This run uses the IHP SG13G2 PDK with a modified .lib file. The gates' delay, capacitance and power values were changed, so the results differ from those of the original IHP SG13G2. The other PDK files (.lef, .gds, wire RC) are unchanged.

--- config.mk ---
export PLATFORM = ihp-sg13g2
export DESIGN_NAME = comb_mask_generator_flat
export DESIGN_NICKNAME = d
export VERILOG_FILES = /design/src/rtl/comb_mask_generator_if.sv /design/src/rtl/comb_mask_generator.sv /design/src/flat_wrapper.sv
export SDC_FILE = /design/constraint.sdc
export NUM_CORES = 1
export LEC_CHECK = 0
export ABC_CLOCK_PERIOD_IN_PS = 1050
export BUFFER_PORTS_ARGS = -buffer_cell sg13g2_buf_4
export CORE_UTILIZATION = 45
export CTS_CLUSTER_DIAMETER = 120
export DETAILED_ROUTE_END_ITERATION = 12
export LIB_FILES = /design/modified/sg13g2_stdcell_typ_1p20V_25C.lib
export PLACE_DENSITY = 0.82
export SETUP_SLACK_MARGIN = 0.5
export SLEW_MARGIN = 15
export SYNTH_ARGS = -nofsm -noshare
export SYNTH_HDL_FRONTEND = slang
export SYNTH_SLANG_ARGS = --single-unit
--- constraint.sdc ---
create_clock -name clk -period 1.05 [get_ports clk]
set_input_delay 0.0525 -clock clk [delete_from_list [all_inputs] [get_ports clk]]
set_output_delay 0.0525 -clock clk [all_outputs]
set_load 0.1 [all_outputs]
--- src/rtl/comb_mask_generator_if.sv ---
// ============================================================================
// comb_mask_generator_if : mask stream bundle (valid/ready with index/last).
// Revision: 1.0
// ============================================================================
`default_nettype none

interface comb_mask_generator_if #(
  parameter int SIZE = 5,
  parameter int CW   = 16
);
  logic            m_valid;
  logic            m_ready;
  logic [SIZE-1:0] m_mask;
  logic [CW-1:0]   m_index;
  logic            m_last;

  modport master (output m_valid, output m_mask, output m_index, output m_last, input m_ready);
  modport slave  (input m_valid, input m_mask, input m_index, input m_last, output m_ready);
endinterface

`default_nettype wire

--- src/rtl/comb_mask_generator.sv ---
// ============================================================================
// comb_mask_generator : enumerates every SIZE-bit mask with r bits set, ascending.
// Revision: 1.0
// ============================================================================
`default_nettype none

module comb_mask_generator #(
  parameter int SIZE = 5,
  parameter int RW   = 3,
  parameter int CW   = 16
) (
  input  wire logic          clk,
  input  wire logic          rst,
  input  wire logic          start,
  input  wire logic [RW-1:0] r,
  output logic               busy,
  comb_mask_generator_if.master m,
  output logic               done,
  output logic               err
);

  localparam int CTZW = (SIZE > 1) ? $clog2(SIZE) : 1;

  typedef enum logic [0:0] {
    IDLE = 1'b0,
    EMIT = 1'b1
  } state_t;

  state_t          r_state;
  logic [RW-1:0]   r_r;
  logic [SIZE-1:0] r_mask;
  logic [CW-1:0]   r_index;
  logic            r_valid;
  logic            r_last;
  logic            r_busy;
  logic            r_done;
  logic            r_err;

  logic [SIZE-1:0] w_c;
  logic [SIZE:0]   w_s;
  logic [CTZW-1:0] w_ctz;
  logic [SIZE-1:0] w_diff;
  logic [SIZE-1:0] w_next;
  logic [SIZE-1:0] w_load_first;
  logic [SIZE-1:0] w_load_final;
  logic [SIZE-1:0] w_final;

  function automatic logic [SIZE-1:0] first_mask(input logic [RW-1:0] rv);
    logic [SIZE-1:0] f;
    for (int i = 0; i < SIZE; i++) f[i] = (i < int'(rv));
    return f;
  endfunction

  function automatic logic [SIZE-1:0] final_mask(input logic [RW-1:0] rv);
    logic [SIZE-1:0] f;
    for (int i = 0; i < SIZE; i++) f[i] = (i >= SIZE - int'(rv));
    return f;
  endfunction

  // Gosper's hack: lowest set bit c, ripple it up, refill the low ones shifted by ctz(c)
  always_comb begin
    w_c   = r_mask & (~r_mask + SIZE'(1));
    w_s   = {1'b0, r_mask} + {1'b0, w_c};
    w_ctz = '0;
    for (int i = SIZE - 1; i >= 0; i--) begin
      if (w_c[i]) w_ctz = CTZW'(i);
    end
    w_diff = SIZE'(((w_s ^ {1'b0, r_mask}) >> 2) >> w_ctz);
    w_next = w_s[SIZE-1:0] | w_diff;
  end

  assign w_load_first = first_mask(r);
  assign w_load_final = final_mask(r);
  assign w_final      = final_mask(r_r);

  always_ff @(posedge clk) begin
    if (rst) begin
      r_state <= IDLE;
      r_r     <= '0;
      r_mask  <= '0;
      r_index <= '0;
      r_valid <= 1'b0;
      r_last  <= 1'b0;
      r_busy  <= 1'b0;
      r_done  <= 1'b0;
      r_err   <= 1'b0;
    end else begin
      r_done <= 1'b0;
      r_err  <= 1'b0;
      case (r_state)
        IDLE: begin
          if (start) begin
            if (int'(r) > SIZE) begin
              r_err <= 1'b1;
            end else begin
              r_r     <= r;
              r_mask  <= w_load_first;
              r_index <= '0;
              r_last  <= (w_load_first == w_load_final);
              r_valid <= 1'b1;
              r_busy  <= 1'b1;
              r_state <= EMIT;
            end
          end
        end
        EMIT: begin
          if (m.m_ready) begin
            if (r_last) begin
              r_valid <= 1'b0;
              r_busy  <= 1'b0;
              r_last  <= 1'b0;
              r_done  <= 1'b1;
              r_state <= IDLE;
            end else begin
              r_mask  <= w_next;
              r_index <= r_index + CW'(1);
              r_last  <= (w_next == w_final);
            end
          end
        end
        default: r_state <= IDLE;
      endcase
    end
  end

  assign busy      = r_busy;
  assign done      = r_done;
  assign err       = r_err;
  assign m.m_valid = r_valid;
  assign m.m_mask  = r_mask;
  assign m.m_index = r_index;
  assign m.m_last  = r_last;

endmodule

`default_nettype wire

--- src/flat_wrapper.sv ---
// flat-port wrapper written by rule: the top's interface ports become plain ports
module comb_mask_generator_flat 
#(
  parameter int SIZE = 5,
  parameter int RW   = 3,
  parameter int CW   = 16
)
  (clk, rst, start, r, busy, done, err, m_m_valid, m_m_mask, m_m_index, m_m_last, m_m_ready);
  comb_mask_generator_if #(.SIZE(SIZE), .CW(CW)) m_i ();
  input  wire logic clk;
  input  wire logic rst;
  input  wire logic start;
  input  wire logic [RW-1:0] r;
  output logic busy;
  output logic done;
  output logic err;
  output wire logic [$bits(m_i.m_valid)-1:0] m_m_valid;
  output wire logic [$bits(m_i.m_mask)-1:0] m_m_mask;
  output wire logic [$bits(m_i.m_index)-1:0] m_m_index;
  output wire logic [$bits(m_i.m_last)-1:0] m_m_last;
  input wire logic [$bits(m_i.m_ready)-1:0] m_m_ready;
  assign m_m_valid = m_i.m_valid;
  assign m_m_mask = m_i.m_mask;
  assign m_m_index = m_i.m_index;
  assign m_m_last = m_i.m_last;
  assign m_i.m_ready = m_m_ready;
  comb_mask_generator #(.SIZE(SIZE), .RW(RW), .CW(CW)) u_core (.clk(clk), .rst(rst), .start(start), .r(r), .busy(busy), .m(m_i), .done(done), .err(err));
endmodule
--- ihp-sg13g2_excerpts/config.mk ---
# Excerpt of ihp-sg13g2/config.mk
# The design's config.mk overrides what is set with ?=.
export DONT_USE_CELLS += \
sg13g2_lgcp_1 \
sg13g2_sighold \
sg13g2_slgcp_1 \
sg13g2_dfrbp_2
export IO_PLACER_V ?= Metal2
export IO_PLACER_H ?= Metal3
export MIN_ROUTING_LAYER    ?= Metal2
export MAX_ROUTING_LAYER    ?= Metal5
--- ihp-sg13g2_excerpts/tech.lef ---
# Excerpt of ihp-sg13g2/lef/sg13g2_tech.lef
LAYER Metal2
  TYPE ROUTING ;
  DIRECTION VERTICAL ;
  PITCH 0.48 ;
  WIDTH 0.20 ;
END Metal2
LAYER Metal3
  TYPE ROUTING ;
  DIRECTION HORIZONTAL ;
  PITCH 0.42 ;
  WIDTH 0.20 ;
END Metal3
LAYER Metal4
  TYPE ROUTING ;
  DIRECTION VERTICAL ;
  PITCH 0.48 ;
  WIDTH 0.20 ;
END Metal4
LAYER Metal5
  TYPE ROUTING ;
  DIRECTION HORIZONTAL ;
  PITCH 0.42 ;
  WIDTH 0.20 ;
END Metal5
# Excerpt of ihp-sg13g2/lef/sg13g2_stdcell.lef
SITE CoreSite
  CLASS CORE ;
  SIZE 0.48 BY 3.78 ;
END CoreSite
--- ihp-sg13g2_excerpts/setRC.tcl ---
# Excerpt of ihp-sg13g2/setRC.tcl
# Resistance in kohm and capacitance in pF, per um of wire. Final timing uses extracted values instead.
set_layer_rc -layer Metal2 -resistance 2.53519E-03 -capacitance 1.69121E-04
set_layer_rc -layer Metal3 -resistance 1.54329E-03 -capacitance 1.82832E-04
set_layer_rc -layer Metal4 -resistance 6.31424E-04 -capacitance 1.66454E-04
set_layer_rc -layer Metal5 -resistance 6.84051E-04 -capacitance 8.57431E-05
set_wire_rc -signal -resistance 2.07259E-03 -capacitance 1.73072E-04
set_wire_rc -clock -resistance 2.48603E-03 -capacitance 1.44812E-04
--- ihp-sg13g2_excerpts/modified/cells.lib ---
/* modified .lib: these are not the original PDK's values */
/* Excerpt of the modified library that the flow read. It holds, for a selection of cell families,
   the type with the most instances after synthesis (run 1). It also covers part of the worst setup
   path after layout (run 1). Delay tables are given for some arcs of that path, cut to the rows and
   columns near its slews and loads. Of an arc's conditions, only those that set its delay on the
   path are kept. The other tables are samples, cut to their first index points. Other cells,
   attributes and tables are omitted. */
/* /design/modified/sg13g2_stdcell_typ_1p20V_25C.lib (modified) */
library (sg13g2_stdcell_typ_1p20V_25C) {
  delay_model : table_lookup;
  capacitive_load_unit (1,pf);
  leakage_power_unit : "1pW";
  time_unit : "1ns";
  voltage_unit : "1V";
  input_threshold_pct_fall : 50;
  input_threshold_pct_rise : 50;
  nom_voltage : 1.2;
  output_threshold_pct_fall : 50;
  output_threshold_pct_rise : 50;
  slew_lower_threshold_pct_fall : 20;
  slew_lower_threshold_pct_rise : 20;
  slew_upper_threshold_pct_fall : 80;
  slew_upper_threshold_pct_rise : 80;
  power_lut_template (POWER_7x7ds1) {
    variable_1 : input_transition_time;
    variable_2 : total_output_net_capacitance;
  }
  lu_table_template (TIMING_DELAY_7x7ds1) {
    variable_1 : input_net_transition;
    variable_2 : total_output_net_capacitance;
  }
  power_lut_template (passive_POWER_7x1ds1) {
    variable_1 : input_transition_time;
  }
  cell (sg13g2_a21oi_1) {
    area : 9.072;
    cell_leakage_power : 188.887;
    pin (Y) {
      direction : "output";
      function : "!((A1*A2)+B1)";
      max_capacitance : 0.3;
      timing () {
        related_pin : "A1";
        timing_sense : negative_unate;
        timing_type : combinational;
        cell_rise (TIMING_DELAY_7x7ds1) {
          index_1 ("0.0186, 0.0966, 0.174");
          index_2 ("0.001, 0.0234");
          values ( \
            "0.0403428, 0.153685", \
            "0.0624771, 0.181599", \
            "0.0745935, 0.205069" \
          );
        }
      }
    }
    pin (A1) {
      direction : "input";
      capacitance : 0.00340573;
    }
    pin (A2) {
      direction : "input";
      capacitance : 0.00344592;
    }
    pin (B1) {
      direction : "input";
      capacitance : 0.00325247;
    }
  }
  cell (sg13g2_and2_1) {
    area : 9.072;
    cell_leakage_power : 165.132;
    pin (X) {
      direction : "output";
      function : "(A*B)";
      max_capacitance : 0.3;
    }
    pin (A) {
      direction : "input";
      capacitance : 0.00282224;
    }
    pin (B) {
      direction : "input";
      capacitance : 0.00281509;
    }
  }
  cell (sg13g2_and4_2) {
    area : 16.3296;
    pin (X) {
      direction : "output";
      function : "(A*B*C*D)";
      max_capacitance : 0.6;
      timing () {
        related_pin : "A";
        timing_sense : positive_unate;
        timing_type : combinational;
        cell_rise (TIMING_DELAY_7x7ds1) {
          index_1 ("0.0186, 0.0966");
          index_2 ("0.001, 0.0468");
          values ( \
            "0.125198, 0.212764", \
            "0.153319, 0.241077" \
          );
        }
      }
    }
    pin (A) {
      direction : "input";
      capacitance : 0.00263477;
    }
    pin (B) {
      direction : "input";
      capacitance : 0.00276676;
    }
    pin (C) {
      direction : "input";
      capacitance : 0.00276433;
    }
    pin (D) {
      direction : "input";
      capacitance : 0.00277178;
    }
  }
  cell (sg13g2_buf_1) {
    area : 7.2576;
    cell_leakage_power : 143.412;
    pin (X) {
      direction : "output";
      function : "A";
      max_capacitance : 0.3;
      timing () {
        related_pin : "A";
        timing_sense : positive_unate;
        timing_type : combinational;
        cell_rise (TIMING_DELAY_7x7ds1) {
          index_1 ("0.0186, 0.0966");
          index_2 ("0.001, 0.0234, 0.039");
          values ( \
            "0.0397607, 0.092252, 0.127113", \
            "0.0663794, 0.119382, 0.1543" \
          );
        }
      }
    }
    pin (A) {
      direction : "input";
      capacitance : 0.00294241;
    }
  }
  cell (sg13g2_dfrbpq_1) {
    area : 48.9888;
    cell_leakage_power : 924.034;
    pin (Q) {
      direction : "output";
      function : "IQ";
      max_capacitance : 0.3;
    }
    pin (CLK) {
      direction : "input";
      capacitance : 0.00376676;
      internal_power () {
        rise_power (passive_POWER_7x1ds1) {
          index_1 ("0.0186, 0.0966, 0.174");
          values ( \
            "0.00872697, 0.0084218, 0.00844265" \
          );
        }
      }
    }
    pin (D) {
      direction : "input";
      capacitance : 0.00193068;
    }
    pin (RESET_B) {
      direction : "input";
      capacitance : 0.00691786;
    }
    ff (IQ,IQN) {
      clear : "RESET_B'";
      clocked_on : "CLK";
      next_state : "D";
    }
  }
  cell (sg13g2_dfrbpq_2) {
    area : 50.8032;
    pin (Q) {
      direction : "output";
      function : "IQ";
      max_capacitance : 0.6;
      timing () {
        related_pin : "CLK";
        timing_sense : non_unate;
        timing_type : rising_edge;
        cell_rise (TIMING_DELAY_7x7ds1) {
          index_1 ("0.0186, 0.0966");
          index_2 ("0.001, 0.0468");
          values ( \
            "0.11891, 0.169864", \
            "0.14557, 0.196517" \
          );
        }
      }
    }
    pin (CLK) {
      direction : "input";
      capacitance : 0.00377952;
    }
    pin (D) {
      direction : "input";
      capacitance : 0.00193566;
    }
    pin (RESET_B) {
      direction : "input";
      capacitance : 0.00697778;
    }
    ff (IQ,IQN) {
      clear : "RESET_B'";
      clocked_on : "CLK";
      next_state : "D";
    }
  }
  cell (sg13g2_inv_1) {
    area : 5.4432;
    cell_leakage_power : 144.907;
    pin (Y) {
      direction : "output";
      function : "!(A)";
      max_capacitance : 0.3;
      timing () {
        related_pin : "A";
        timing_sense : negative_unate;
        timing_type : combinational;
        cell_rise (TIMING_DELAY_7x7ds1) {
          index_1 ("0.0186, 0.0966, 0.174");
          index_2 ("0.001, 0.0234, 0.039");
          values ( \
            "0.0191252, 0.0789541, 0.119167", \
            "0.0370451, 0.118462, 0.160278", \
            "0.0459971, 0.149758, 0.19645" \
          );
        }
      }
    }
    pin (A) {
      direction : "input";
      capacitance : 0.00430117;
    }
  }
  cell (sg13g2_mux2_1) {
    area : 18.144;
    cell_leakage_power : 315.314;
    pin (X) {
      direction : "output";
      function : "(!S*A0)+(S*A1)";
      max_capacitance : 0.3;
      timing () {
        related_pin : "A0";
        timing_sense : positive_unate;
        timing_type : combinational;
        cell_rise (TIMING_DELAY_7x7ds1) {
          index_1 ("0.0186, 0.0966, 0.174");
          index_2 ("0.001, 0.0234, 0.039");
          values ( \
            "0.0528785, 0.100146, 0.129856", \
            "0.0766482, 0.124138, 0.153913", \
            "0.0928234, 0.140911, 0.170782" \
          );
        }
      }
    }
    pin (A0) {
      direction : "input";
      capacitance : 0.00350349;
    }
    pin (A1) {
      direction : "input";
      capacitance : 0.00363461;
    }
    pin (S) {
      direction : "input";
      capacitance : 0.00636339;
    }
  }
  cell (sg13g2_nand2_1) {
    area : 7.2576;
    cell_leakage_power : 95.8698;
    pin (Y) {
      direction : "output";
      function : "!(A*B)";
      max_capacitance : 0.3;
    }
    pin (A) {
      direction : "input";
      capacitance : 0.00383829;
    }
    pin (B) {
      direction : "input";
      capacitance : 0.0039609;
    }
  }
  cell (sg13g2_nand4_1) {
    area : 10.8864;
    pin (Y) {
      direction : "output";
      function : "!(A*B*C*D)";
      max_capacitance : 0.3;
      timing () {
        related_pin : "A";
        timing_sense : negative_unate;
        timing_type : combinational;
        cell_fall (TIMING_DELAY_7x7ds1) {
          index_1 ("0.0186, 0.0966");
          index_2 ("0.001, 0.0234");
          values ( \
            "0.058285, 0.240934", \
            "0.0849495, 0.274891" \
          );
        }
      }
    }
    pin (A) {
      direction : "input";
      capacitance : 0.00381847;
    }
    pin (B) {
      direction : "input";
      capacitance : 0.00400375;
    }
    pin (C) {
      direction : "input";
      capacitance : 0.00402866;
    }
    pin (D) {
      direction : "input";
      capacitance : 0.00398912;
    }
  }
  cell (sg13g2_nor2_1) {
    area : 7.2576;
    cell_leakage_power : 141.799;
    pin (Y) {
      direction : "output";
      function : "!(A+B)";
      max_capacitance : 0.3;
      internal_power () {
        related_pin : "B";
        rise_power (POWER_7x7ds1) {
          index_1 ("0.0186, 0.0966");
          index_2 ("0.001, 0.0234, 0.039");
          values ( \
            "0.00148145, 0.00175854, 0.0017602", \
            "0.00142613, 0.00159055, 0.00161411" \
          );
        }
      }
    }
    pin (A) {
      direction : "input";
      capacitance : 0.00398329;
    }
    pin (B) {
      direction : "input";
      capacitance : 0.00382397;
    }
  }
  cell (sg13g2_nor2_2) {
    area : 10.8864;
    pin (Y) {
      direction : "output";
      function : "!(A+B)";
      max_capacitance : 0.3;
      timing () {
        related_pin : "B";
        timing_sense : negative_unate;
        timing_type : combinational;
        cell_rise (TIMING_DELAY_7x7ds1) {
          index_1 ("0.0186, 0.0966");
          index_2 ("0.001, 0.0234");
          values ( \
            "0.0189471, 0.0605835", \
            "0.0314668, 0.0812776" \
          );
        }
      }
    }
    pin (A) {
      direction : "input";
      capacitance : 0.00760235;
    }
    pin (B) {
      direction : "input";
      capacitance : 0.00734166;
    }
  }
  cell (sg13g2_o21ai_1) {
    area : 9.072;
    cell_leakage_power : 198.825;
    pin (Y) {
      direction : "output";
      function : "!((A1+A2)*B1)";
      max_capacitance : 0.3;
      timing () {
        related_pin : "A1";
        timing_sense : negative_unate;
        timing_type : combinational;
        cell_rise (TIMING_DELAY_7x7ds1) {
          index_1 ("0.0186, 0.0966, 0.174");
          index_2 ("0.001, 0.0234, 0.039");
          values ( \
            "0.0421101, 0.140885, 0.20852", \
            "0.0600694, 0.1613, 0.229113", \
            "0.0717469, 0.178772, 0.246833" \
          );
        }
      }
    }
    pin (A1) {
      direction : "input";
      capacitance : 0.00370871;
    }
    pin (A2) {
      direction : "input";
      capacitance : 0.00367466;
    }
    pin (B1) {
      direction : "input";
      capacitance : 0.00353059;
    }
  }
  cell (sg13g2_or2_1) {
    area : 9.072;
    cell_leakage_power : 240.131;
    pin (X) {
      direction : "output";
      function : "(A+B)";
      max_capacitance : 0.3;
      timing () {
        related_pin : "A";
        timing_sense : positive_unate;
        timing_type : combinational;
        cell_rise (TIMING_DELAY_7x7ds1) {
          index_1 ("0.0186, 0.0966, 0.174");
          index_2 ("0.001, 0.0234");
          values ( \
            "0.0417114, 0.0905323", \
            "0.0692125, 0.118421", \
            "0.0869478, 0.136799" \
          );
        }
      }
    }
    pin (A) {
      direction : "input";
      capacitance : 0.00274031;
    }
    pin (B) {
      direction : "input";
      capacitance : 0.0025498;
    }
  }
  cell (sg13g2_tiehi) {
    area : 7.2576;
    cell_leakage_power : 90.5831;
    pin (L_HI) {
      direction : "output";
      function : "1";
    }
  }
  cell (sg13g2_xor2_1) {
    area : 14.5152;
    cell_leakage_power : 260.592;
    pin (X) {
      direction : "output";
      function : "(A^B)";
      max_capacitance : 0.3;
      timing () {
        related_pin : "A";
        timing_sense : positive_unate;
        timing_type : combinational;
        when : "!B";
        cell_fall (TIMING_DELAY_7x7ds1) {
          index_1 ("0.0966, 0.174, 0.3294");
          index_2 ("0.001, 0.0234");
          values ( \
            "0.108421, 0.16659", \
            "0.126501, 0.186282", \
            "0.152048, 0.21519" \
          );
        }
      }
      internal_power () {
        related_pin : "B";
        rise_power (POWER_7x7ds1) {
          index_1 ("0.0186, 0.0966, 0.174");
          index_2 ("0.001, 0.0234, 0.039");
          values ( \
            "0.0076442, 0.00719378, 0.00696092", \
            "0.00689454, 0.00683482, 0.00668437", \
            "0.00672711, 0.00674989, 0.00663947" \
          );
        }
      }
    }
    pin (A) {
      direction : "input";
      capacitance : 0.00804338;
    }
    pin (B) {
      direction : "input";
      capacitance : 0.00718985;
    }
  }
}
The following results are with the modified .lib, not the original.
== Yosys cells after proc, flatten, opt, wreduce, memory -nomap -nowiden ==
Cells that the tools add are included.
Word-level totals
  bits in registers: 29
  latch bits: 0
  RAM bits: 0
  memory bits (read-only): 0
  logic and storage cells: 83
  memories kept: 0
Operators by class
  add/subtract/negate cells: 5
  multiply operators: 0
  divide/modulo/power cells: 0
  $lt $le $gt $ge: 16
  equality and inequality tests: 7
  shift-type cells: 1
  muxes and demuxes: 32
  bitwise logic cells: 8
  reduce and logical (&&, ||, !) cells: 6
Operators by type and width (number)
  greater-or-equal comparator 3 x 32 -> 1 bit, first input constant: 4
  greater-or-equal comparator 1 x 32 -> 1 bit, first input constant: 2
  greater-or-equal comparator 2 x 32 -> 1 bit, first input constant: 2
  greater-or-equal comparator 4 x 32 -> 1 bit, first input constant: 2
  two-way mux 16 bit: 4
  case mux 16 bit (2 select lines): 1
  two-way mux 5 bit: 4
  adder 16 x 1 -> 16 bit, second input constant: 1
  two-way mux 3 bit: 5
  two-way mux 1 bit: 14
  equality test 5 bit: 2
  inequality test 2 bit, second input constant: 5
  case mux 5 bit (2 select lines): 1
  AND reduction 4 bit: 2
  subtractor 3 x 3 -> 4 bit, first input constant: 2
  adder 5 x 5 -> 6 bit: 1
  < comparator 1 x 3 -> 1 bit, first input constant: 2
  < comparator 2 x 3 -> 1 bit, first input constant: 2
  case mux 1 bit (2 select lines): 3
  AND reduction 3 bit: 2
  OR reduction 3 bit: 2
  XOR 6 x 5 -> 6 bit: 1
  adder 5 x 1 -> 5 bit, second input constant: 1
  bitwise AND 5 bit: 1
  other kinds (6): 9

== Logic depth before layout (Yosys ltp) ==
Gate-level depths: netlist (run 1).
  word-level depth: 14
  gate-level depth with buffers: 8
  gate-level depth less buffers: 6

== Worst setup path after synthesis (run 1) ==
OpenSTA, ideal clock, no wires.
  path type: reg-to-reg
  from: register u_core.r_index[3] (netlist: u_core.m.m_index[3])
  to: register u_core.r_index[12] (netlist: u_core.m.m_index[12])
  setup time: 83 ps
  data arrival time: 1251 ps
  data required time: 967 ps
  setup slack: -285 ps
  stages on the path, launching flop included: 8
  buffers on the path: 1
  period minus slack after synthesis: 1335 ps
  cell sequence: dfrbpq_1 -> nand3_1 -> nor4_1 -> and4_1 -> buf_4 -> nand4_1 -> xor2_1 -> nor2_2
Between the ends
  longest elaborated chain between the ends: 4
Ends and longest elaborated chain
  from (decl): line comb_mask_generator.sv:32  | logic [CW-1:0] r_index;
  from (signal assigned): line comb_mask_generator.sv:116  | r_index <= r_index + CW'(1);
  adder 16 x 1 -> 16 bit: line comb_mask_generator.sv:116
  two-way mux 16 bit: line comb_mask_generator.sv:108  | if (r_last) begin
  two-way mux 16 bit: line comb_mask_generator.sv:107  | if (m.m_ready) begin
  case mux 16 bit (2 select lines): line comb_mask_generator.sv:90  | case (r_state)
Every way passes these cells. The select of a mux whose other input is x is not followed.
A chain may end at the register's enable or synchronous reset.

== Worst setup path in the final report (run 1) ==
Same ends and word-level chain as after synthesis.

== The excerpt's cells in the synthesized netlist (run 1) ==
Instances and area
  nor2_1: number 30, total area 217.7 um^2
  dfrbpq_1: number 29, total area 1420.7 um^2
  a21oi_1: number 14, total area 127.0 um^2
  nand2_1: number 14, total area 101.6 um^2
  o21ai_1: number 10, total area 90.7 um^2
  inv_1: number 10, total area 54.4 um^2
  xor2_1: number 9, total area 130.6 um^2
  nand4_1: number 6, total area 65.3 um^2
  or2_1: number 4, total area 36.3 um^2
  and2_1: number 3, total area 27.2 um^2
  buf_1: number 3, total area 21.8 um^2
  mux2_1: number 2, total area 36.3 um^2
  nor2_2: number 2, total area 21.8 um^2
  and4_2: number 1, total area 16.3 um^2
  tiehi: number 1, total area 7.3 um^2
  types not in the excerpt (17): number 57, total area 658.5 um^2
  total: number 195, total area 3033.5 um^2

== Worst setup path after layout (run 1), arc by arc ==
Loads are pin plus wire capacitance. Wire resistance can move a delay away from a plain table lookup.
Launch
  path type: reg-to-reg
  clock arrival at the launching flip-flop: 0.1850 ns
Arcs
  dfrbpq_2: arc CLK -> Q, transitions rise -> rise, input wire delay 0.0000 ns, slew at the input 0.0367 ns, fanout 2, load 0.0148 pF, cell delay 0.1404 ns, arrival at the output 0.3254 ns
  nand3_1: arc C -> Y, transitions rise -> fall, input wire delay 0.0002 ns, slew at the input 0.0307 ns, fanout 2, load 0.0184 pF, cell delay 0.1703 ns, arrival at the output 0.4960 ns
  nor4_2: arc B -> Y, transitions fall -> rise, input wire delay 0.0002 ns, slew at the input 0.1727 ns, fanout 2, load 0.0101 pF, cell delay 0.1243 ns, arrival at the output 0.6205 ns
  and4_2: arc A -> X, transitions rise -> rise, input wire delay 0.0001 ns, slew at the input 0.0924 ns, fanout 6, load 0.0328 pF, cell delay 0.2123 ns, arrival at the output 0.8329 ns
  nand4_1: arc A -> Y, transitions rise -> fall, input wire delay 0.0007 ns, slew at the input 0.0887 ns, fanout 1, load 0.0156 pF, cell delay 0.2050 ns, arrival at the output 1.0386 ns
  xor2_1: arc A -> X, transitions fall -> fall, input wire delay 0.0003 ns, slew at the input 0.2058 ns, fanout 1, load 0.0095 pF, cell delay 0.1547 ns, arrival at the output 1.1936 ns
  nor2_2: arc B -> Y, transitions fall -> rise, input wire delay 0.0001 ns, slew at the input 0.0856 ns, fanout 1, load 0.0028 pF, cell delay 0.0337 ns, arrival at the output 1.2274 ns
End of the path
  data arrival time: 1.2274 ns
  data required time: 1.1491 ns
  setup slack: -0.0784 ns

The following results are with the modified .lib, not the original.
==> impl_metrics.tcl, run 1 <==
set metrics [dict create \
    viasPerCell 6.31 \
    htree_levels 3 \
    cp-end-kind "flop" \
    insertion_delay_ps 190 \
    area_growth_pct 75.6 \
    layout.nets 336 \
    ant_nets 0 \
    r2r-start "u_core.m.m_index[3]" \
    drc 0 \
    busiest_layer "Metal2" \
    fin_crit_ps 1130 \
    cts_sinks 29 \
    switching_share_pct 30.2 \
    final_max_slew_viol_count 0 \
    fin_skew_ps 9.99 \
    use_metal3_pct 10.8 \
    final_util_pct 82.2 \
    pwr-share-comb_pct 26.8 \
    die_h_um 117 \
    wl_per_cell_um 29.6 \
    p_clk_share_pct 27.5 \
    routed_wl_um 9880 \
    numPortBuffers 32 \
    tritoncts "built" \
    row_count 21 \
    ys.flop_type "dfrbpq_1" \
    required_ps 1150 \
    timing.hold.ws_ps 31.5 \
    setup_ws_ps -78.4 \
    rsz0062_at_grt "yes" \
    min_from "r[0]" \
    cts_buffers 9 \
    setup_violations 5 \
    synthCells 195 \
    clk_path_buf_depth 2 \
    fill_cells 204 \
    drv_cap 0 \
    grt_max_degree 9 \
    ys_seq_area_share_pct 46.8 \
    start_util_pct 46.8 \
    synth_area_um2 3030 \
    overflow 0 \
    die_w_um 117 \
    peakVddDrop_v 0.00601 \
    violations "negative setup slack" \
    crit_arrival_ps 1230 \
    layout_common_cells "buf_1, buf_8, tiehi, buf_4, nor2_1" \
    core_region_area_um2 6480 \
    final_common_cell "buf_1" \
    fin_crit_sh_pct 107 \
    gp_congestion 0.474 \
    drt_iter0_markers 206 \
    grt_usage_pct 8.28 \
    worst_pin_slew_ps 212 \
    status "finished, violations left" \
    antenna_found_initial 0 \
    gr-usage-metal4_pct 0.417 \
    intPower_uw 1940 \
    hold_viol_final 0 \
    clk_pin_slew_ps 40 \
    postSynthAreaPerCell_um2 15.6 \
    grt_pass1_wl_um 12400 \
    place_hpwl_um 4550 \
    diodes 0 \
    p_seq_share_pct 45.7 \
    root_buffer "buf_4" \
    via_count 2108 \
    ys_types 32 \
    boundaryPins 33 \
    path_class "flop to flop" \
    switchingPower_uw 839 \
    layout-drive-gt1-share_pct 41.3 \
    yosysWarnings 1 \
    dr.pass1.iters 4 \
    startpoint "u_core.m.m_index[3]" \
    fanout_violations 0 \
    fmax_mhz 886 \
    critPathMaxFanout 6 \
    grt_pass1_vias 1827 \
    p_per_area_nw_per_um2 522 \
    slew_headroom_pct 91.5 \
    grt_util_metal2_pct 23.7 \
    die-area_um2 13700 \
    worstHoldPathType "input pin to flop" \
    p_leak_uw 0.211 \
    ys_ff_latch 29 \
    taps 0 \
    start_kind "flop" \
]
## layout make-up
| type | instances | area, µm² | area share [%] |
|---|---|---|---|
| inverter | 10 | 59.9 | 1.12 |
| multi-input combinational | 148 | 1620 | 30.4 |
| timing repair buffer | 102 | 1810 | 33.9 |
| clock buffer | 13 | 160 | 3.00 |
| sequential | 29 | 1460 | 27.4 |
| clock inverter | 3 | 16.3 | 0.307 |
| tie | 29 | 210 | 3.95 |
## power groups by stage
stage | logic, µW | registers [µW] | clock network [µW]
after floorplan | 194 | 1370 | 0
after global placement | 394 | 1280 | 0
after detailed placement | 401 | 1280 | 0
after CTS | 546 | 1270 | 753
after global routing | 778 | 1270 | 816
final | 745 | 1270 | 764
## registers in the layout, indices dropped and copies added (netlist names)
register          cells
u_core.m.m_index     16
u_core.r_r            3
u_core.done           1
u_core.busy           1
u_core.m.m_last       1
u_core.m.m_mask       5
u_core.r_state        1
u_core.err            1
## timing repair
item	in CTS	in global routing
hold endpoints to repair	2	0
setup buffers	24	22
pin swaps	12	32
resized for setup	68	52
hold buffers	1	0
setup endpoints to repair	42	44
## final timing paths
check | to | slack [ps] | cells after the start
setup / recovery | u_core.m.m_index[12] | -80 | 6
hold reg to reg | u_core.busy | 260 | 2
hold / removal | u_core.r_r[0] | 30 | 3
setup reg to reg | u_core.m.m_index[12] | -80 | 6
## critical path, cell delays in order (launching register included)
cell,delay [ps]
dfrbpq_2,140
nand3_1,170
nor4_2,120
and4_2,210
nand4_1,210
xor2_1,150
nor2_2,30
## per-layer routing
metal | wire [µm] | share of wire, % | up-vias
Metal5 | 0 | 0 | -
Metal4 | 973 | 9.8 | 0
Metal3 | 3540 | 36 | 163
Metal2 | 5370 | 54 | 1008
Metal1 | - | - | 937
## per-stage QoR
stage	power (µW)	cell area (µm²)	TNS (ps)	setup slack, ps	cells
5_1_grt	2870	5330	-608	-151	334
3_3_place_gp	1670	3860	0	40.9	271
6_report	2780	5330	-198	-78.4	334
2_1_floorplan	1560	3310	-517	-130	223
4_1_cts	2570	4750	0	79.2	312
3_5_place_dp	1680	3860	-3.53	-3.53	271
## cells in the mapped netlist (all sizes together), types with 3 or more instances
cell type,instances,area (µm²)
nand4,6,65.3
dfrbpq,29,1420
nor2b,7,63.5
o21ai,10,90.7
buf,7,78.0
a21o,4,50.8
xor2,9,131
nor2,32,240
or2,4,36.3
nand2,14,102
and2,3,27.2
a22oi,4,43.4
nand2b,7,68.9
nand3,7,63.5
inv,10,54.4
a221oi,4,58.1
xnor2,7,102
nor3,4,36.3
a21oi,14,127
## logic make-up after synthesis
kind of cell | after synthesis | share of synthesized area, %
xor+xnor | 16 | 7.66
other cells | 1 | 0.239
simple gates | 94 | 27.5
buf+inv | 17 | 4.37
flops | 29 | 46.8
mux | 2 | 1.20
compound gates | 36 | 12.2
Note: power is estimated with default switching activity, not from simulation.
==> run 2, diff against run 1 <==
CORE_MARGIN = 20   (was unset)
The following results are with the modified .lib, not the original.
==> impl_metrics.tcl, run 2 (synthesized netlist as in run 1, its figures left out) <==
set metrics [dict create \
    wl_per_cell_um 28.0 \
    rsz0062_at_grt "yes" \
    setup_ws_ps -4.82 \
    layout-drive-gt1-share_pct 43.5 \
    clk_pin_slew_ps 40 \
    setup_violations 1 \
    whs_path_depth 3 \
    start_util_pct 46.8 \
    grt_max_degree 9 \
    fanout_violations 0 \
    boundaryPins 33 \
    worst_pin_slew_ps 221 \
    routed_wl_um 9470 \
    layout.nets 341 \
    drc 0 \
    final_max_slew_viol_count 0 \
    tritoncts "built" \
    insertion_delay_ps 180 \
    drt_iter0_markers 206 \
    die_h_um 122 \
    grt_usage_pct 7.65 \
    cts_sinks 29 \
    violations "negative setup slack" \
    fin_skew_ps 8.54 \
    die-area_um2 14900 \
    path_class "flop to flop" \
    taps 0 \
    r2r_cells 7 \
    final_cells 338 \
    status "finished, violations left" \
    clk_path_buf_depth 2 \
    layout_common_cells "buf_1, buf_8, tiehi, buf_2, nor2_1" \
    numPortBuffers 32 \
    die_w_um 122 \
    diodes 0 \
    final_common_cell "buf_1" \
    grt_pass1_wl_um 12300 \
    hold_viol_final 0 \
    p_leak_uw 0.216 \
    row_count 21 \
    htree_levels 3 \
    required_ps 1140 \
    wl_metal3_um 3560 \
    cts_buffers 9 \
    crit_arrival_ps 1150 \
    largest_reg_flops 16 \
    drv_cap 0 \
    viasPerCell 6.20 \
    grt_pass1_vias 1845 \
    p_per_area_nw_per_um2 508 \
    gp_congestion 0.495 \
    worstHoldPathType "input pin to flop" \
    place_hpwl_um 4660 \
    critPathMaxFanout 3 \
    ant_nets 0 \
    multiInputGateArea_um2 1620 \
    wl_metal4_um 986 \
    ff_latch_area_um2 1460 \
    start_kind "flop" \
    drt-metal2-wl_um 4920 \
    slew_headroom_pct 91.2 \
    via_count 2094 \
    dp_cells 274 \
    fin_crit_sh_pct 100 \
    peakVddDrop_v 0.00785 \
    core_region_area_um2 6480 \
    dr.pass1.iters 4 \
    cp-end-kind "flop" \
    fin_crit_ps 1050 \
    area_growth_pct 75.1 \
    overflow 0 \
    antenna_found_initial 0 \
    post-place-ws_ps -53.8 \
    fill_cells 193 \
    root_buffer "buf_4" \
    fmax_mhz 948 \
    power_uw 2700 \
]
-- run 2: power by group --
group          total, µW  internal (µW)  switching, µW
logic                711            315            396
clock network        713            361            352
registers           1270           1230           44.4
-- run 2: critical path, stage by stage, from the launching register on --
cell and delay [ps]:
dfrbpq_2 140, nand2b_2 130, o21ai_1 110, buf_2 100
and2_2 120, nand4_1 180, xor2_1 140, nor2_1 40
-- run 2: path summary, 6_finish.rpt --
path	start	endpoint	slack, ps
min reg2reg	u_core.busy	u_core.busy	260
max reg2reg	u_core.r_state	u_core.m.m_index[4]	-5
min	r[0]	u_core.r_r[0]	40
max	u_core.r_state	u_core.m.m_index[4]	-5
-- run 2: layout make-up --
cell class              instances  area share [%]
clock inverters                 3           0.307
tie cells                      29            3.96
inverters                      10            1.13
flip-flops and latches         29            27.5
repair buffers                107            33.7
clock buffers                  12            2.87
multi-input cells             148            30.6
-- run 2: metrics by stage --
stage / util, % / TNS, ps / hold slack, ps / instance area [µm²]
finish: 82.0 / -4.82 / 42.3 / 5310
global route: 82.0 / -64.9 / 41.9 / 5310
CTS: 71.7 / 0 / 31.0 / 4640
detailed placement: 59.9 / -59.8 / 162 / 3880
global placement: 59.9 / 0 / 163 / 3880
floorplan: - / -517 / 93.5 / 3310
-- run 2: what timing repair did --
| item | CTS | global route |
|---|---|---|
| gates resized for setup | 55 | 72 |
| hold endpoints to repair | 2 | 0 |
| gates cloned | 0 | 0 |
| endpoints found under the setup margin | 45 | 48 |
| hold buffers | 1 | 0 |
| pin swaps | 21 | 36 |
| setup buffers | 28 | 20 |
-- run 2: per-layer routing --
metal | GRT usage [%] | up-vias | share of wire (%)
Metal1 | - | 946 | -
Metal2 | 21.7 | 972 | 52
Metal3 | 10.0 | 174 | 38
Metal4 | 0.358 | 2 | 10
Metal5 | 0 | - | 0.053
==> run 3, diff against run 2 <==
CORE_ASPECT_RATIO = 1.75   (was unset)
The following results are with the modified .lib, not the original.
==> impl_metrics.tcl, run 3 (synthesized netlist as in run 1, its figures left out) <==
set metrics [dict create \
    status "finished, violations left" \
    violations "negative setup slack" \
    fill_cells 197 \
    setup_violations 2 \
    cts_sinks 29 \
    required_ps 1150 \
    slew_headroom_pct 89.9 \
    dr.pass1.iters 4 \
    boundaryPins 33 \
    core_region_area_um2 6500 \
    crit_path_max_incr_delay_ps 220 \
    htree_levels 3 \
    insertion_delay_ps 190 \
    antenna_found_initial 0 \
    root_buffer "buf_4" \
    fmax_mhz 930 \
    fin_crit_ps 1080 \
    rsz0062_at_grt "yes" \
    timing.hold.ws_ps 29.5 \
    crit_arrival_ps 1170 \
    p_leak_uw 0.209 \
    r2r-end "u_core.m.m_index[15]" \
    drc 0 \
    start_kind "flop" \
    overflow 0 \
    clk_pin_slew_ps 40 \
    worstHoldPathType "input pin to flop" \
    grt_max_degree 9 \
    final_max_slew_viol_count 0 \
    die_h_um 149 \
    layout-drive-gt1-share_pct 41.6 \
    start_util_pct 46.7 \
    ff_latch_area_um2 1460 \
    row_count 28 \
    via_count 1967 \
    routed_wl_um 8770 \
    drt_iter0_markers 132 \
    fin_skew_ps 6.95 \
    die-area_um2 15200 \
    r2r_cells 6 \
    multiInputGateArea_um2 1620 \
    diodes 0 \
    cp-end-kind "flop" \
    setup.worst_path.end "u_core.m.m_index[15]" \
    largest_reg_flops 16 \
    setup_ws_ps -25.6 \
    final_common_cell "buf_1" \
    post_dp_cell_area_um2 3880 \
    grt_pass1_wl_um 10600 \
    fin_crit_sh_pct 102 \
    clk_path_buf_depth 2 \
    fanout_violations 0 \
    viasPerCell 5.92 \
    die_w_um 102 \
    startpoint "u_core.m.m_index[4]" \
    layout_common_cells "buf_1, buf_8, tiehi, buf_4, nor2_1" \
    fin_area_um2 5440 \
    gp_congestion 0.534 \
    hold_viol_final 0 \
    peakVddDrop_v 0.00495 \
    grt_usage_pct 6.61 \
    path_class "flop to flop" \
    r2r-start "u_core.m.m_index[4]" \
    taps 0 \
    cts_buffers 9 \
    area_growth_pct 79.2 \
    grt_pass1_vias 1616 \
    p_per_area_nw_per_um2 513 \
    worst_pin_slew_ps 253 \
    place_hpwl_um 4550 \
    numPortBuffers 32 \
    crit_chain "nand3_1 -> nor4_2 -> and4_2 -> nand4_1 -> xor2_1 -> nor2_2" \
    layout.nets 334 \
    critPathMaxFanout 6 \
    wl_per_cell_um 26.4 \
    drv_cap 0 \
    regToRegSetupSlack_ps -30 \
    crit_path_top_delay_cell "and4_2" \
    tritoncts "built" \
    hold_buffers 0 \
    ant_nets 0 \
]
run 3: area by class of cell:
class / count / area share, %
timing repair buffer: 100 / 35.2
clock inverter: 3 / 0.300
sequential: 29 / 26.8
clock buffer: 13 / 2.94
multi-input combinational: 148 / 29.8
tie: 29 / 3.87
inverter: 10 / 1.10
run 3: what timing repair did:
action	4_1_cts	5_1_grt
resized for setup	73	60
setup buffers	24	18
pin swaps	21	23
setup endpoints to repair	43	47
run 3: stage by stage:
stage          worst slack [ps]  utilization, %  setup TNS (ps)  cells  power [µW]
2_1_floorplan              -130               -            -517    223        1560
3_3_place_gp               56.5            59.7               0    274        1680
3_5_place_dp              -7.99            59.7           -8.66    274        1680
4_1_cts                    74.3            73.1               0    314        2560
5_1_grt                   -92.9            83.6            -250    332        2880
6_report                  -25.6            83.6           -34.2    332        2790
run 3: worst min-delay path by stage:
stage                          end  slack [ps]  depth (start not counted)      start
floorplan           u_core.r_state          90                          1        rst
global placement        u_core.err         220                          3       r[2]
detailed placement     u_core.done         220                          3  m_m_ready
CTS                  u_core.r_r[1]          10                          3       r[1]
global route         u_core.r_r[1]          20                          3       r[1]
finish               u_core.r_r[1]          30                          3       r[1]
run 3: worst max-delay path, delay by kind of cell (launching register included):
| family | cells | cell delay, ps |
|---|---|---|
| xor gates and xnor gates | 1 | 150 |
| DFF | 1 | 140 |
| and+or+nand+nor | 5 | 690 |
run 3: report_power, final:
part           internal, µW  switching [µW]
Combinational           368             388
Sequential             1230            41.9
Clock                   373             391
run 3: routing by layer:
layer | share of wire, % | vias to the layer above | global-route usage, % | routed length (µm)
Metal3 | 32 | 117 | 7.90 | 2820
Metal5 | 0.11 | - | 0 | 10
Metal1 | - | 934 | - | -
Metal2 | 59 | 914 | 20.2 | 5170
Metal4 | 8.8 | 2 | 0.299 | 774
